File: src/rtl/sipo_frame_ctrl.sv
// Receive-side frame controller: shifts a framed serial stream LSB-first into
// WIDTH-bit words and hands each word to a consumer over valid/ready.
module sipo_frame_ctrl #(
  parameter int WIDTH  = 4,
  parameter int WCNT_W = 4
) (
  input  logic              clk,
  input  logic              rst,
  input  logic              start,
  input  logic              abort,
  input  logic [WCNT_W-1:0] frame_words,
  input  logic              sin,
  input  logic              sin_valid,
  output logic              sin_ready,
  output logic [WIDTH-1:0]  pout,
  output logic              pout_valid,
  input  logic              pout_ready,
  output logic              busy,
  output logic              done
);

  localparam int BCW = $clog2(WIDTH);
  localparam logic [BCW-1:0] LAST_BIT = BCW'(WIDTH - 1);

  typedef enum logic {
    IDLE  = 1'b0,
    SHIFT = 1'b1
  } state_t;

  state_t            state;
  state_t            state_nxt;
  logic [WIDTH-1:0]  sreg;
  logic [WIDTH-1:0]  sreg_shift;
  logic [BCW-1:0]    bit_cnt;
  logic [WCNT_W-1:0] words_left;
  logic              go;
  logic              last_bit;
  logic              accept;
  logic              word_load;
  logic              frame_end;

  assign go         = (state == IDLE) && start && (frame_words != '0) && !abort;
  assign last_bit   = (bit_cnt == LAST_BIT);
  // abort cancels any bit offered in the same cycle, including a word's final bit
  assign accept     = sin_valid && sin_ready && !abort;
  assign word_load  = accept && last_bit;
  assign frame_end  = word_load && (words_left == WCNT_W'(1));
  assign sreg_shift = {sin, sreg[WIDTH-1:1]};

  // NOTE: sequential state uses non-blocking (<=) so every register samples pre-edge values.
  always_ff @(posedge clk or negedge rst) begin
    if (!rst) state <= IDLE;
    else      state <= state_nxt;
  end

  // NOTE: default assignment first, so no path leaves state_nxt unassigned (no latch).
  always_comb begin
    state_nxt = state;
    case (state)
      IDLE:    if (go) state_nxt = SHIFT;
      SHIFT:   if (abort || frame_end) state_nxt = IDLE;
      default: state_nxt = IDLE;
    endcase
  end

  always_comb begin
    busy      = (state == SHIFT);
    sin_ready = (state == SHIFT) && (!last_bit || !pout_valid || pout_ready);
  end

  always_ff @(posedge clk or negedge rst) begin
    if (!rst) begin
      sreg       <= '0;
      bit_cnt    <= '0;
      words_left <= '0;
      pout       <= '0;
      pout_valid <= 1'b0;
      done       <= 1'b0;
    end else begin
      done <= frame_end;

      if (go) begin
        sreg       <= '0;
        bit_cnt    <= '0;
        words_left <= frame_words;
      end else if ((state == SHIFT) && abort) begin
        sreg       <= '0;
        bit_cnt    <= '0;
        words_left <= '0;
      end else if (accept) begin
        sreg <= sreg_shift;
        if (last_bit) begin
          bit_cnt <= '0;
          if (words_left != '0) words_left <= words_left - WCNT_W'(1);
        end else begin
          bit_cnt <= bit_cnt + BCW'(1);
        end
      end

      // a word loading in the same cycle the old one is consumed keeps valid high
      if (word_load) begin
        pout       <= sreg_shift;
        pout_valid <= 1'b1;
      end else if (pout_ready) begin
        pout_valid <= 1'b0;
      end
    end
  end

endmodule

File: config.mk
export PLATFORM = ihp-sg13g2
export DESIGN_NAME = sipo_frame_ctrl
export DESIGN_NICKNAME = d
export VERILOG_FILES = /design/src/rtl/sipo_frame_ctrl.sv
export SDC_FILE = /design/constraint.sdc
export NUM_CORES = 1
export LEC_CHECK = 0
export ABC_CLOCK_PERIOD_IN_PS = 900
export BUFFER_PORTS_ARGS = -buffer_cell sg13g2_buf_2
export CAP_MARGIN = 5
export CORE_AREA = 20 20 83 86
export CTS_BUF_LIST = sg13g2_buf_8
export CTS_CLUSTER_SIZE = 5
export DETAILED_ROUTE_END_ITERATION = 7
export DIE_AREA = 0 0 103 106
export GPL_TIMING_DRIVEN = 0
export PLACE_DENSITY_LB_ADDON = 0.08
export SYNTH_ARGS = -nofsm -noshare
export SYNTH_HDL_FRONTEND = slang
export SYNTH_SLANG_ARGS = --single-unit
File: constraint.sdc
create_clock -name clk -period 0.9 [get_ports clk]
set_input_delay 0.045 -clock clk [delete_from_list [all_inputs] [get_ports clk]]
set_output_delay 0.045 -clock clk [all_outputs]
set_load 0.01 [all_outputs]
File: ihp-sg13g2_excerpts/config.mk
# Some lines of ihp-sg13g2/config.mk
# The design's config.mk overrides what is set with ?=.
export DONT_USE_CELLS += \
sg13g2_lgcp_1 \
sg13g2_sighold \
sg13g2_slgcp_1 \
sg13g2_dfrbp_2
export MIN_ROUTING_LAYER    ?= Metal2
export MAX_ROUTING_LAYER    ?= Metal5
File: ihp-sg13g2_excerpts/tech.lef
# Some lines of ihp-sg13g2/lef/sg13g2_tech.lef
LAYER Metal1
  TYPE ROUTING ;
  DIRECTION HORIZONTAL ;
  PITCH 0.42 ;
  WIDTH 0.16 ;
END Metal1
LAYER Metal2
  TYPE ROUTING ;
  DIRECTION VERTICAL ;
  PITCH 0.48 ;
  WIDTH 0.20 ;
END Metal2
LAYER Metal3
  TYPE ROUTING ;
  DIRECTION HORIZONTAL ;
  PITCH 0.42 ;
  WIDTH 0.20 ;
END Metal3
LAYER Metal4
  TYPE ROUTING ;
  DIRECTION VERTICAL ;
  PITCH 0.48 ;
  WIDTH 0.20 ;
END Metal4
LAYER Metal5
  TYPE ROUTING ;
  DIRECTION HORIZONTAL ;
  PITCH 0.42 ;
  WIDTH 0.20 ;
END Metal5
# Some lines of ihp-sg13g2/lef/sg13g2_stdcell.lef
SITE CoreSite
  CLASS CORE ;
  SIZE 0.48 BY 3.78 ;
END CoreSite
File: ihp-sg13g2_excerpts/setRC.tcl
# Some lines of ihp-sg13g2/setRC.tcl
# kohm/um and pF/um, for estimates until the routed wires are extracted.
set_layer_rc -layer Metal2 -resistance 2.53519E-03 -capacitance 1.69121E-04
set_layer_rc -layer Metal3 -resistance 1.54329E-03 -capacitance 1.82832E-04
set_layer_rc -layer Metal4 -resistance 6.31424E-04 -capacitance 1.66454E-04
set_layer_rc -layer Metal5 -resistance 6.84051E-04 -capacitance 8.57431E-05
set_wire_rc -signal -resistance 2.07259E-03 -capacitance 1.73072E-04
set_wire_rc -clock -resistance 2.48603E-03 -capacitance 1.44812E-04
File: ihp-sg13g2_excerpts/cells.lib
/* An excerpt, not the whole library; the values are those that the flow read. It holds, for a
   selection of cell families, the type with the most instances after synthesis of the first run.
   Some cells of the worst setup path after layout of the first run are included. Delay tables are
   given for some arcs of that path, cut to the rows and columns near its slews and loads. The other
   tables are samples, cut to their first index points. Everything else is left out. */
/* ihp-sg13g2/lib/sg13g2_stdcell_typ_1p20V_25C.lib */
library (sg13g2_stdcell_typ_1p20V_25C) {
  delay_model : table_lookup;
  capacitive_load_unit (1,pf);
  leakage_power_unit : "1pW";
  time_unit : "1ns";
  voltage_unit : "1V";
  nom_temperature : 25;
  nom_voltage : 1.2;
  operating_conditions (sg13g2_stdcell_typ_1p20V_25C) {
    process : 1;
    temperature : 25;
    voltage : 1.2;
  }
  lu_table_template (TIMING_DELAY_7x7ds1) {
    variable_1 : input_net_transition;
    variable_2 : total_output_net_capacitance;
  }
  power_lut_template (passive_POWER_7x1ds1) {
    variable_1 : input_transition_time;
  }
  cell (sg13g2_a21oi_1) {
    area : 9.072;
    cell_leakage_power : 114.477;
    pin (Y) {
      direction : "output";
      function : "!((A1*A2)+B1)";
      timing () {
        related_pin : "A1";
        timing_sense : negative_unate;
        timing_type : combinational;
        cell_fall (TIMING_DELAY_7x7ds1) {
          index_1 ("0.0186, 0.0966, 0.174, 0.3294");
          index_2 ("0.001, 0.0234");
          values ( \
            "0.0394872, 0.134277", \
            "0.0686326, 0.176287", \
            "0.0868663, 0.213236", \
            "0.112125, 0.271752" \
          );
        }
      }
    }
    pin (A1) {
      direction : "input";
      capacitance : 0.00301392;
    }
    pin (A2) {
      direction : "input";
      capacitance : 0.00304949;
    }
    pin (B1) {
      direction : "input";
      capacitance : 0.00287829;
    }
  }
  cell (sg13g2_buf_4) {
    area : 14.5152;
    pin (X) {
      direction : "output";
      function : "A";
      timing () {
        related_pin : "A";
        timing_sense : positive_unate;
        timing_type : combinational;
        cell_fall (TIMING_DELAY_7x7ds1) {
          index_1 ("0.0186, 0.0966, 0.174");
          index_2 ("0.001, 0.0936");
          values ( \
            "0.0624446, 0.126646", \
            "0.0998451, 0.165055", \
            "0.124525, 0.191821" \
          );
        }
      }
    }
    pin (A) {
      direction : "input";
      capacitance : 0.00370215;
    }
  }
  cell (sg13g2_buf_8) {
    area : 23.5872;
    pin (X) {
      direction : "output";
      function : "A";
      timing () {
        related_pin : "A";
        timing_sense : positive_unate;
        timing_type : combinational;
        cell_fall (TIMING_DELAY_7x7ds1) {
          index_1 ("0.0186, 0.0966");
          index_2 ("0.001, 0.1872, 0.312");
          values ( \
            "0.0630408, 0.128584, 0.164302", \
            "0.100198, 0.166951, 0.202729" \
          );
        }
      }
    }
    pin (A) {
      direction : "input";
      capacitance : 0.00856578;
    }
  }
  cell (sg13g2_dfrbpq_1) {
    area : 48.9888;
    cell_leakage_power : 510.516;
    pin (Q) {
      direction : "output";
      function : "IQ";
    }
    pin (CLK) {
      direction : "input";
      capacitance : 0.00276968;
      internal_power () {
        rise_power (passive_POWER_7x1ds1) {
          index_1 ("0.0186, 0.0966");
          values ( \
            "0.0110468, 0.0106605" \
          );
        }
      }
    }
    pin (D) {
      direction : "input";
      capacitance : 0.00141962;
    }
    pin (RESET_B) {
      direction : "input";
      capacitance : 0.00508666;
    }
    ff (IQ,IQN) {
      clear : "RESET_B'";
      clocked_on : "CLK";
      next_state : "D";
    }
  }
  cell (sg13g2_dfrbpq_2) {
    area : 50.8032;
    pin (Q) {
      direction : "output";
      function : "IQ";
      timing () {
        related_pin : "CLK";
        timing_sense : non_unate;
        timing_type : rising_edge;
        cell_rise (TIMING_DELAY_7x7ds1) {
          index_1 ("0.0186, 0.0966");
          index_2 ("0.001, 0.0468");
          values ( \
            "0.167479, 0.239245", \
            "0.205028, 0.276785" \
          );
        }
      }
    }
    pin (CLK) {
      direction : "input";
      capacitance : 0.00277906;
    }
    pin (D) {
      direction : "input";
      capacitance : 0.00142328;
    }
    pin (RESET_B) {
      direction : "input";
      capacitance : 0.00513072;
    }
    ff (IQ,IQN) {
      clear : "RESET_B'";
      clocked_on : "CLK";
      next_state : "D";
    }
  }
  cell (sg13g2_mux2_1) {
    area : 18.144;
    cell_leakage_power : 246.339;
    pin (X) {
      direction : "output";
      function : "(!S*A0)+(S*A1)";
    }
    pin (A0) {
      direction : "input";
      capacitance : 0.00278055;
    }
    pin (A1) {
      direction : "input";
      capacitance : 0.00288461;
    }
    pin (S) {
      direction : "input";
      capacitance : 0.00505031;
    }
  }
  cell (sg13g2_nand2_1) {
    area : 7.2576;
    cell_leakage_power : 81.2456;
    pin (Y) {
      direction : "output";
      function : "!(A*B)";
    }
    pin (A) {
      direction : "input";
      capacitance : 0.00288593;
    }
    pin (B) {
      direction : "input";
      capacitance : 0.00297812;
    }
  }
  cell (sg13g2_nand3b_1) {
    area : 12.7008;
    pin (Y) {
      direction : "output";
      function : "!(!A_N*B*C)";
      timing () {
        related_pin : "C";
        timing_sense : negative_unate;
        timing_type : combinational;
        cell_fall (TIMING_DELAY_7x7ds1) {
          index_1 ("0.0186, 0.0966");
          index_2 ("0.001, 0.0234, 0.039");
          values ( \
            "0.0602347, 0.196311, 0.289526", \
            "0.0852217, 0.226951, 0.320666" \
          );
        }
      }
    }
    pin (A_N) {
      direction : "input";
      capacitance : 0.00222256;
    }
    pin (B) {
      direction : "input";
      capacitance : 0.00297309;
    }
    pin (C) {
      direction : "input";
      capacitance : 0.00298984;
    }
  }
  cell (sg13g2_o21ai_1) {
    area : 9.072;
    cell_leakage_power : 126.64;
    pin (Y) {
      direction : "output";
      function : "!((A1+A2)*B1)";
      timing () {
        related_pin : "A2";
        timing_sense : negative_unate;
        timing_type : combinational;
        cell_rise (TIMING_DELAY_7x7ds1) {
          index_1 ("0.0186, 0.0966, 0.174");
          index_2 ("0.001, 0.0234");
          values ( \
            "0.0584838, 0.216364", \
            "0.0878974, 0.251992", \
            "0.108542, 0.286795" \
          );
        }
      }
    }
    pin (A1) {
      direction : "input";
      capacitance : 0.00337155;
    }
    pin (A2) {
      direction : "input";
      capacitance : 0.0033406;
    }
    pin (B1) {
      direction : "input";
      capacitance : 0.00320963;
    }
  }
  cell (sg13g2_or3_1) {
    area : 12.7008;
    pin (X) {
      direction : "output";
      function : "(A+B+C)";
      timing () {
        related_pin : "C";
        timing_sense : positive_unate;
        timing_type : combinational;
        cell_fall (TIMING_DELAY_7x7ds1) {
          index_1 ("0.0186, 0.0966, 0.174");
          index_2 ("0.001, 0.0234");
          values ( \
            "0.11264, 0.18736", \
            "0.141305, 0.216676", \
            "0.164365, 0.241043" \
          );
        }
      }
    }
    pin (A) {
      direction : "input";
      capacitance : 0.00259423;
    }
    pin (B) {
      direction : "input";
      capacitance : 0.00252763;
    }
    pin (C) {
      direction : "input";
      capacitance : 0.00240308;
    }
  }
}
Use of the excerpt's cells after synthesis of the first run
{"cell_type": "dfrbpq_1", "n": 16, "total_area_um2": 783.8}
{"cell_type": "a21oi_1", "n": 11, "total_area_um2": 99.8}
{"cell_type": "nand2_1", "n": 11, "total_area_um2": 79.8}
{"cell_type": "o21ai_1", "n": 6, "total_area_um2": 54.4}
{"cell_type": "mux2_1", "n": 5, "total_area_um2": 90.7}
{"cell_type": "nand3b_1", "n": 4, "total_area_um2": 50.8}
{"cell_type": "buf_4", "n": 3, "total_area_um2": 43.5}
{"cell_type": "or3_1", "n": 2, "total_area_um2": 25.4}
{"cell_type": "types not in the excerpt (17)", "n": 37, "total_area_um2": 371.9}
{"cell_type": "all cells", "n": 95, "total_area_um2": 1600.3}

Cell delays on the worst setup path of the routed design of the first run
With extracted wires. A load is pins plus wire; the timer also models wire resistance, so a delay can differ from the table's value at that load.
{"block": "layout_path_start", "path_type": "register -> register", "launch_clk_at_ns": 0.1336}
{"cell_type": "dfrbpq_2", "arc": "CLK->Q", "edges": "rise->rise", "input_wire_delay_ns": 0.0000, "input_transition_ns": 0.0219, "load_pF": 0.0122, "arc_delay_ns": 0.1865, "out_arrival_ns": 0.3201}
{"cell_type": "nand3b_1", "arc": "C->Y", "edges": "rise->fall", "input_wire_delay_ns": 0.0001, "input_transition_ns": 0.0385, "load_pF": 0.0045, "arc_delay_ns": 0.0882, "out_arrival_ns": 0.4084}
{"cell_type": "buf_4", "arc": "A->X", "edges": "fall->fall", "input_wire_delay_ns": 0.0000, "input_transition_ns": 0.0638, "load_pF": 0.0252, "arc_delay_ns": 0.1009, "out_arrival_ns": 0.5094}
{"cell_type": "or3_1", "arc": "C->X", "edges": "fall->fall", "input_wire_delay_ns": 0.0004, "input_transition_ns": 0.0341, "load_pF": 0.0100, "arc_delay_ns": 0.1482, "out_arrival_ns": 0.6581}
{"cell_type": "buf_8", "arc": "A->X", "edges": "fall->fall", "input_wire_delay_ns": 0.0001, "input_transition_ns": 0.0537, "load_pF": 0.0430, "arc_delay_ns": 0.0945, "out_arrival_ns": 0.7526}
{"cell_type": "o21ai_1", "arc": "A2->Y", "edges": "fall->rise", "input_wire_delay_ns": 0.0004, "input_transition_ns": 0.0315, "load_pF": 0.0088, "arc_delay_ns": 0.1188, "out_arrival_ns": 0.8718}
{"cell_type": "a21oi_1", "arc": "A1->Y", "edges": "rise->fall", "input_wire_delay_ns": 0.0002, "input_transition_ns": 0.1219, "load_pF": 0.0027, "arc_delay_ns": 0.0834, "out_arrival_ns": 0.9554}
{"block": "layout_capture", "arrival_ns": 0.9554, "required_time_ns": 0.9091, "path_slack_ns": -0.0463}

==> impl_metrics.toml, run 1 <==
[setup_path]
regToRegSetupSlack_ns = -0.05
reg2regPathDepth = 6
cp.required_ns = 0.91
critPathKind = "reg2reg"
worst_setup_path_start_kind = "flop"
crit_path_max_fanout = 6
cpPeakStageDelay_ns = 0.19
reg2reg_from = "busy$_DFF_PN0_"
reg2reg_to = "busy$_DFF_PN0_"
endpoint_kind = "flop"
arrival_ns = 0.96
crit_chain = "nand3b_1, buf_4, or3_1, buf_8, o21ai_1, a21oi_1"
cp_slowest_cell = "dfrbpq_2"

[place]
dp_hpwl_um = 2223
gp_routability_congestion = 0.5279
port_buffers = 18
dp_cells = 116

[min_path]
min_from = "abort"
whs_path_depth = 2
hold_path.class = "in2reg"
min_to = "busy$_DFF_PN0_"

[final_layout]
drive_gt1_share_pct = 28.57
syn_to_final_growth_pct = 31.75
diodes = 0
instances_no_fill = 140
nets = 150

[routing]
routed.top_layer = "Metal4"
firstDrtPassIters = 4
first_iter_violations = 45
wl_metal3_um = 1460
wl_metal2_um = 1637
via_per_inst = 5.979
vias = 837
routed_wirelength_um = 3115
drcViolationCount = 0
route.metal4.wl_um = 17
post_drt_wl_per_cell_um = 22.25
drtAntennaViolNets = 0

[die]
start_util_pct = 42.40
core_area_um2 = 3774
die_area_um2 = 10920
fp-row-count = 16
nWellTaps = 0
chipHeight_um = 106
ios = 19
die_width_um = 103

[logic_synthesis]
yosysUniqueCellTypes = 25
yosysSeqAreaShare_pct = 48.98
synth-main-ff-cell = "dfrbpq_1"
avgSynthCellArea_um2 = 16.85
ys_seq_elements = 16
synth_fp_nets = 106
syn_inst = 95
synthesis.area_um2 = 1600
ys.warnings.count = 1

[clock_tree]
path_clk_slew_ns = 0.02
clock_latency_ns = 0.14
cts_sinks = 16
cts_tree = "done"
cts_buffer_depth = 2
htree_levels = 2
root_buffer = "buf_8"
cts_buffers = 5

[sta]
finalCritPeriodShare_pct = 105.1
fin_crit_ns = 0.9463
drv_slew = 0
fmax_mhz = 1057
tns_ns = -0.1551
timing.hold.ws_ns = 0.06649
timing.final.ws_setup_ns = -0.04630
slew_headroom_pct = 90.67
final_hold_viol_count = 0
drv_fanout = 0
finClkSkew_ns = 0.002721
setup_viol = 4
worst-slew-pin-transition_ns = 0.2339
rsz0062_at_grt = "yes"

[outcome]
violations = "negative setup slack"
status = "complete, but fails checks"

[power]
power.leakage_uw = 0.1157
comb_power_share_pct = 13.3
irDropWorstVdd_mv = 7.057
p_sw_share_pct = 18.51
power_density_nw_per_um2 = 930.4
p_sw_uw = 363.1
p_int_uw = 1598
p_clk_share_pct = 31.4
pwr-share-seq_pct = 55.3

[global_route]
grt_start_max_net_pins = 9
track_usage_pct = 4.335
grt_pass1_wl_um = 5140
grt_overflow = 0
antenna_found_initial = 0
grt_pass1_vias = 837

[job]
cap_viol_max_count = 0
## flip-flops by register name, summed over array words and instances (netlist names)
signal and flops:
sreg 3, pout 4, bit_cnt 2, pout_valid 1, busy 1, words_left 4
done 1
## kinds of logic after synthesis
logic type / count (synthesis) / share of synthesized area, %
and+or+nand+nor: 49 / 30.50
AOI/OAI and AO/OA: 19 / 11.11
DFF: 16 / 48.98
buffers and inverters: 6 / 3.742
muxes: 5 / 5.669
## worst max-delay path by stage
stage	start	end	cells past startpoint
global route	busy$_DFF_PN0_	words_left[0]$_DFFE_PN0P_	5
floorplan	busy$_DFF_PN0_	words_left[0]$_DFFE_PN0P_	5
global placement	busy$_DFF_PN0_	words_left[0]$_DFFE_PN0P_	5
detailed placement	busy$_DFF_PN0_	words_left[0]$_DFFE_PN0P_	6
finish	busy$_DFF_PN0_	busy$_DFF_PN0_	6
CTS	busy$_DFF_PN0_	words_left[2]$_DFFE_PN0P_	7
## area by class of cell
class	instances	area [um^2]
Sequential cell	16	785.6
Multi-Input combinational cell	73	772.9
Buffer	3	61.69
Timing Repair Buffer	37	337.5
Inverter	3	16.33
Clock buffer	5	117.9
Fill cell	220	1666
Clock inverter	3	16.33
## cells in the final DEF (no fill, tap or decap), types with 2 or more instances in the layout
cell type  synthesis  routed
buf_1              0      15
or4_1              4       4
inv_1              3       6
nand3b_1           4       4
nor3_1             2       2
nor2_2             1       2
buf_2              0      20
a21oi_1           11      10
nand2b_1           2       2
and2_1             3       2
nand3_1            4       4
buf_8              0       9
o21ai_1            6       6
nand2_1           11      10
or2_1              4       4
or3_1              2       2
nor2_1             5       4
mux2_1             5       5
and4_1             2       2
dfrbpq_1          16      15
## synth_stat cells (2+ instances only)
cell type | instances | area, um^2
nand3_1 | 4 | 36.29
nor2_1 | 5 | 36.29
dfrbpq_1 | 16 | 783.8
nand2_1 | 11 | 79.83
and4_1 | 2 | 29.03
o21ai_1 | 6 | 54.43
and2_1 | 3 | 27.22
nand2b_1 | 2 | 18.14
inv_1 | 3 | 16.33
or3_1 | 2 | 25.40
or2_1 | 4 | 36.29
buf_4 | 3 | 43.55
nor3_1 | 2 | 18.14
a21oi_1 | 11 | 99.79
nand3b_1 | 4 | 50.80
or4_1 | 4 | 58.06
mux2_1 | 5 | 90.72
## power groups by stage
stage	Sequential (uW)	Clock, uW	Combinational, uW
floorplan	1080	0	159
global placement	1090	0	217
detailed placement	1090	0	226
CTS	1080	628	241
global route	1090	663	288
finish	1080	616	261
## repair_timing
item / in CTS / in global routing
setup endpoints to repair: 16 / 16
setup buffers: 9 / 8
resized for setup: 7 / 7
pin swaps: 6 / 7
hold buffers: 0 / 0
## per-layer routing
| metal | track usage [%] | up-vias |
|---|---|---|
| Metal5 | 0 | - |
| Metal3 | 6.978 | 8 |
| Metal4 | 0 | 0 |
| Metal2 | 10.94 | 386 |
| Metal1 | - | 443 |
## per-stage QoR
step	total power (uW)	area (um^2)	utilization [%]	worst slack, ns
3_5_place_dp	1313	1787	47.36	-0.2203
6_report	1962	2108	55.87	-0.04630
3_3_place_gp	1310	1765	46.78	-0.09277
5_1_grt	2040	2108	55.87	-0.1011
4_1_cts	1950	2034	53.89	-0.09086
2_1_floorplan	1240	1602	-	-0.01458
## critical path: cells and delay by family, from the launching register on
kind	cells	cell delay (ns)
and+or+nand+nor	2	0.24
buffers and inverters	2	0.19
AOI/OAI and AO/OA	2	0.20
DFF	1	0.19
No activity file was read; power rests on OpenSTA's default activity.
==> inputs of run 2 (changes only) <==
--- a/config.mk
+++ b/config.mk
@@ -5,9 +5,8 @@
 export SDC_FILE = /design/constraint.sdc
 export NUM_CORES = 1
 export LEC_CHECK = 0
-export ABC_CLOCK_PERIOD_IN_PS = 900
+export ABC_CLOCK_PERIOD_IN_PS = 1200
 export BUFFER_PORTS_ARGS = -buffer_cell sg13g2_buf_2
-export CAP_MARGIN = 5
 export CORE_AREA = 20 20 83 86
 export CTS_BUF_LIST = sg13g2_buf_8
 export CTS_CLUSTER_SIZE = 5
==> constraint.sdc (replaced) <==
create_clock -name clk -period 1.2 [get_ports clk]
set_input_delay 0.06 -clock clk [delete_from_list [all_inputs] [get_ports clk]]
set_output_delay 0.06 -clock clk [all_outputs]
set_load 0.01 [all_outputs]
==> impl_metrics.toml, run 2 (synthesized netlist as in run 1, its figures left out) <==
[sta]
fmax_mhz = 935.8
finClkSkew_ns = 0.002725
drv_slew = 0
tns_ns = 0
slew_headroom_pct = 90.78
fin_crit_ns = 1.069
rsz0062_at_grt = "no"
worst-slew-pin-transition_ns = 0.2312
finalCritPeriodShare_pct = 89.05
final_hold_viol_count = 0
setup_viol = 0
drv_fanout = 0
timing.hold.ws_ns = 0.07607

[routing]
routed_wirelength_um = 2787
vias = 739
firstDrtPassIters = 4
first_iter_violations = 24
post_drt_wl_per_cell_um = 23.03
drtAntennaViolNets = 0
via_per_inst = 6.107
drcViolationCount = 0

[die]
nWellTaps = 0
die_width_um = 103
die_area_um2 = 10920
ios = 19
fp-row-count = 16
core_area_um2 = 3774
chipHeight_um = 106
start_util_pct = 42.40

[final_layout]
finish.utilization_pct = 50.48
fill_cells = 227
drive_gt1_share_pct = 25.62
layout_commonest_cell = "buf_2"
nets = 134
diodes = 0
largestRegisters = "pout (4), words_left (4), sreg (3)"
instances_no_fill = 121
layout_common_cells = "buf_2 (19), dfrbpq_1 (16), a21oi_1 (11), nand2_1 (11), o21ai_1 (6)"
syn_to_final_growth_pct = 19.05

[setup_path]
crit_chain = "buf_2, nand3b_1, buf_4, nor3_2, mux2_1, o21ai_1"
arrival_ns = 1.08
endpoint_kind = "flop"
crit_path_max_fanout = 8
cp.required_ns = 1.21
cpPeakStageDelay_ns = 0.20
worst_setup_path_start_kind = "flop"
cp_slowest_cell = "mux2_1"
critPathKind = "reg2reg"

[power]
irDropWorstVdd_mv = 2.787
power.leakage_uw = 0.1261
power_density_nw_per_um2 = 750.1

[clock_tree]
cts_buffers = 5
holdBufCountCts = 0
cts_resized = 0
cts_sinks = 16
clock_latency_ns = 0.14
cts_setup_buffers = 0
path_clk_slew_ns = 0.02
cts_tree = "done"
htree_levels = 2
root_buffer = "buf_8"
cts_buffer_depth = 2

[global_route]
grt_pass1_vias = 768
antenna_found_initial = 0
grt_start_max_net_pins = 9
grt_overflow = 0
grt_pass1_wl_um = 4600
track_usage_pct = 4.027

[job]
cap_viol_max_count = 0

[place]
dp_cells = 116
gp_routability_congestion = 0.5315
port_buffers = 18
dp_hpwl_um = 2210

[outcome]
status = "completed"

[min_path]
hold_path.class = "in2reg"
run 2: cell count changes in the layout (fill, tap and decap cells not counted), moves of 2 or more:
cell   before  now
buf_1      15    2
buf_8       9    5
inv_1       6    3
buf_4       1    3
run 2: cell type report:
type                       count  area, um^2  share of cell area, %
sequential                    16       783.8                  41.14
clock buffer                   5       117.9                  6.190
multi-input combinational     73       756.6                  39.71
timing repair buffer          21       186.9                  9.810
buffer                         3       43.55                  2.286
inverter                       3       16.33                 0.8571
run 2: worst paths after layout:
check,cells after the start,slack [ns],endpoint,from
worst max-delay path,6,0.13,words_left[0]$_DFFE_PN0P_,busy$_DFF_PN0_
worst min-delay path,2,0.08,busy$_DFF_PN0_,abort
worst max register to register,6,0.13,words_left[0]$_DFFE_PN0P_,busy$_DFF_PN0_
worst min register to register,2,0.29,sreg[1]$_DFFE_PN0P_,sreg[1]$_DFFE_PN0P_
max in group asynchronous,3,0.57,pout[3]$_DFFE_PN0P_,rst
min in group asynchronous,1,0.09,words_left[3]$_DFFE_PN0P_,rst
run 2: critical path, delay by kind of cell (launching register included):
family,cells,cell delay [ns]
muxes,1,0.20
buffers and inverters,2,0.22
AOI/OAI and AO/OA,1,0.08
DFF,1,0.18
and+or+nand+nor,2,0.26
run 2: metal layers:
| metal | GRT usage (%) | up-vias | routed length [um] | part of all wire, % |
|---|---|---|---|---|
| Metal5 | 0 | - | 0 | 0 |
| Metal4 | 0 | 0 | 14 | 0.50 |
| Metal3 | 6.880 | 9 | 1382 | 50 |
| Metal2 | 9.609 | 328 | 1391 | 50 |
| Metal1 | - | 402 | - | - |
run 2: per-stage QoR:
step                      cell area [um^2]  total power (uW)  setup WS (ns)
after floorplan                       1600             928.9         0.2316
after global placement                1764             981.9         0.1492
after detailed placement              1785             985.0        0.05459
after CTS                             1903              1436        0.06151
after global routing                  1905              1484        0.05492
final                                 1905              1429         0.1314
run 2: power by group:
group	switching (uW)	internal, uW	total [uW]
registers	31.2	779	810
logic	78.7	90.3	169
clock network	144	306	450
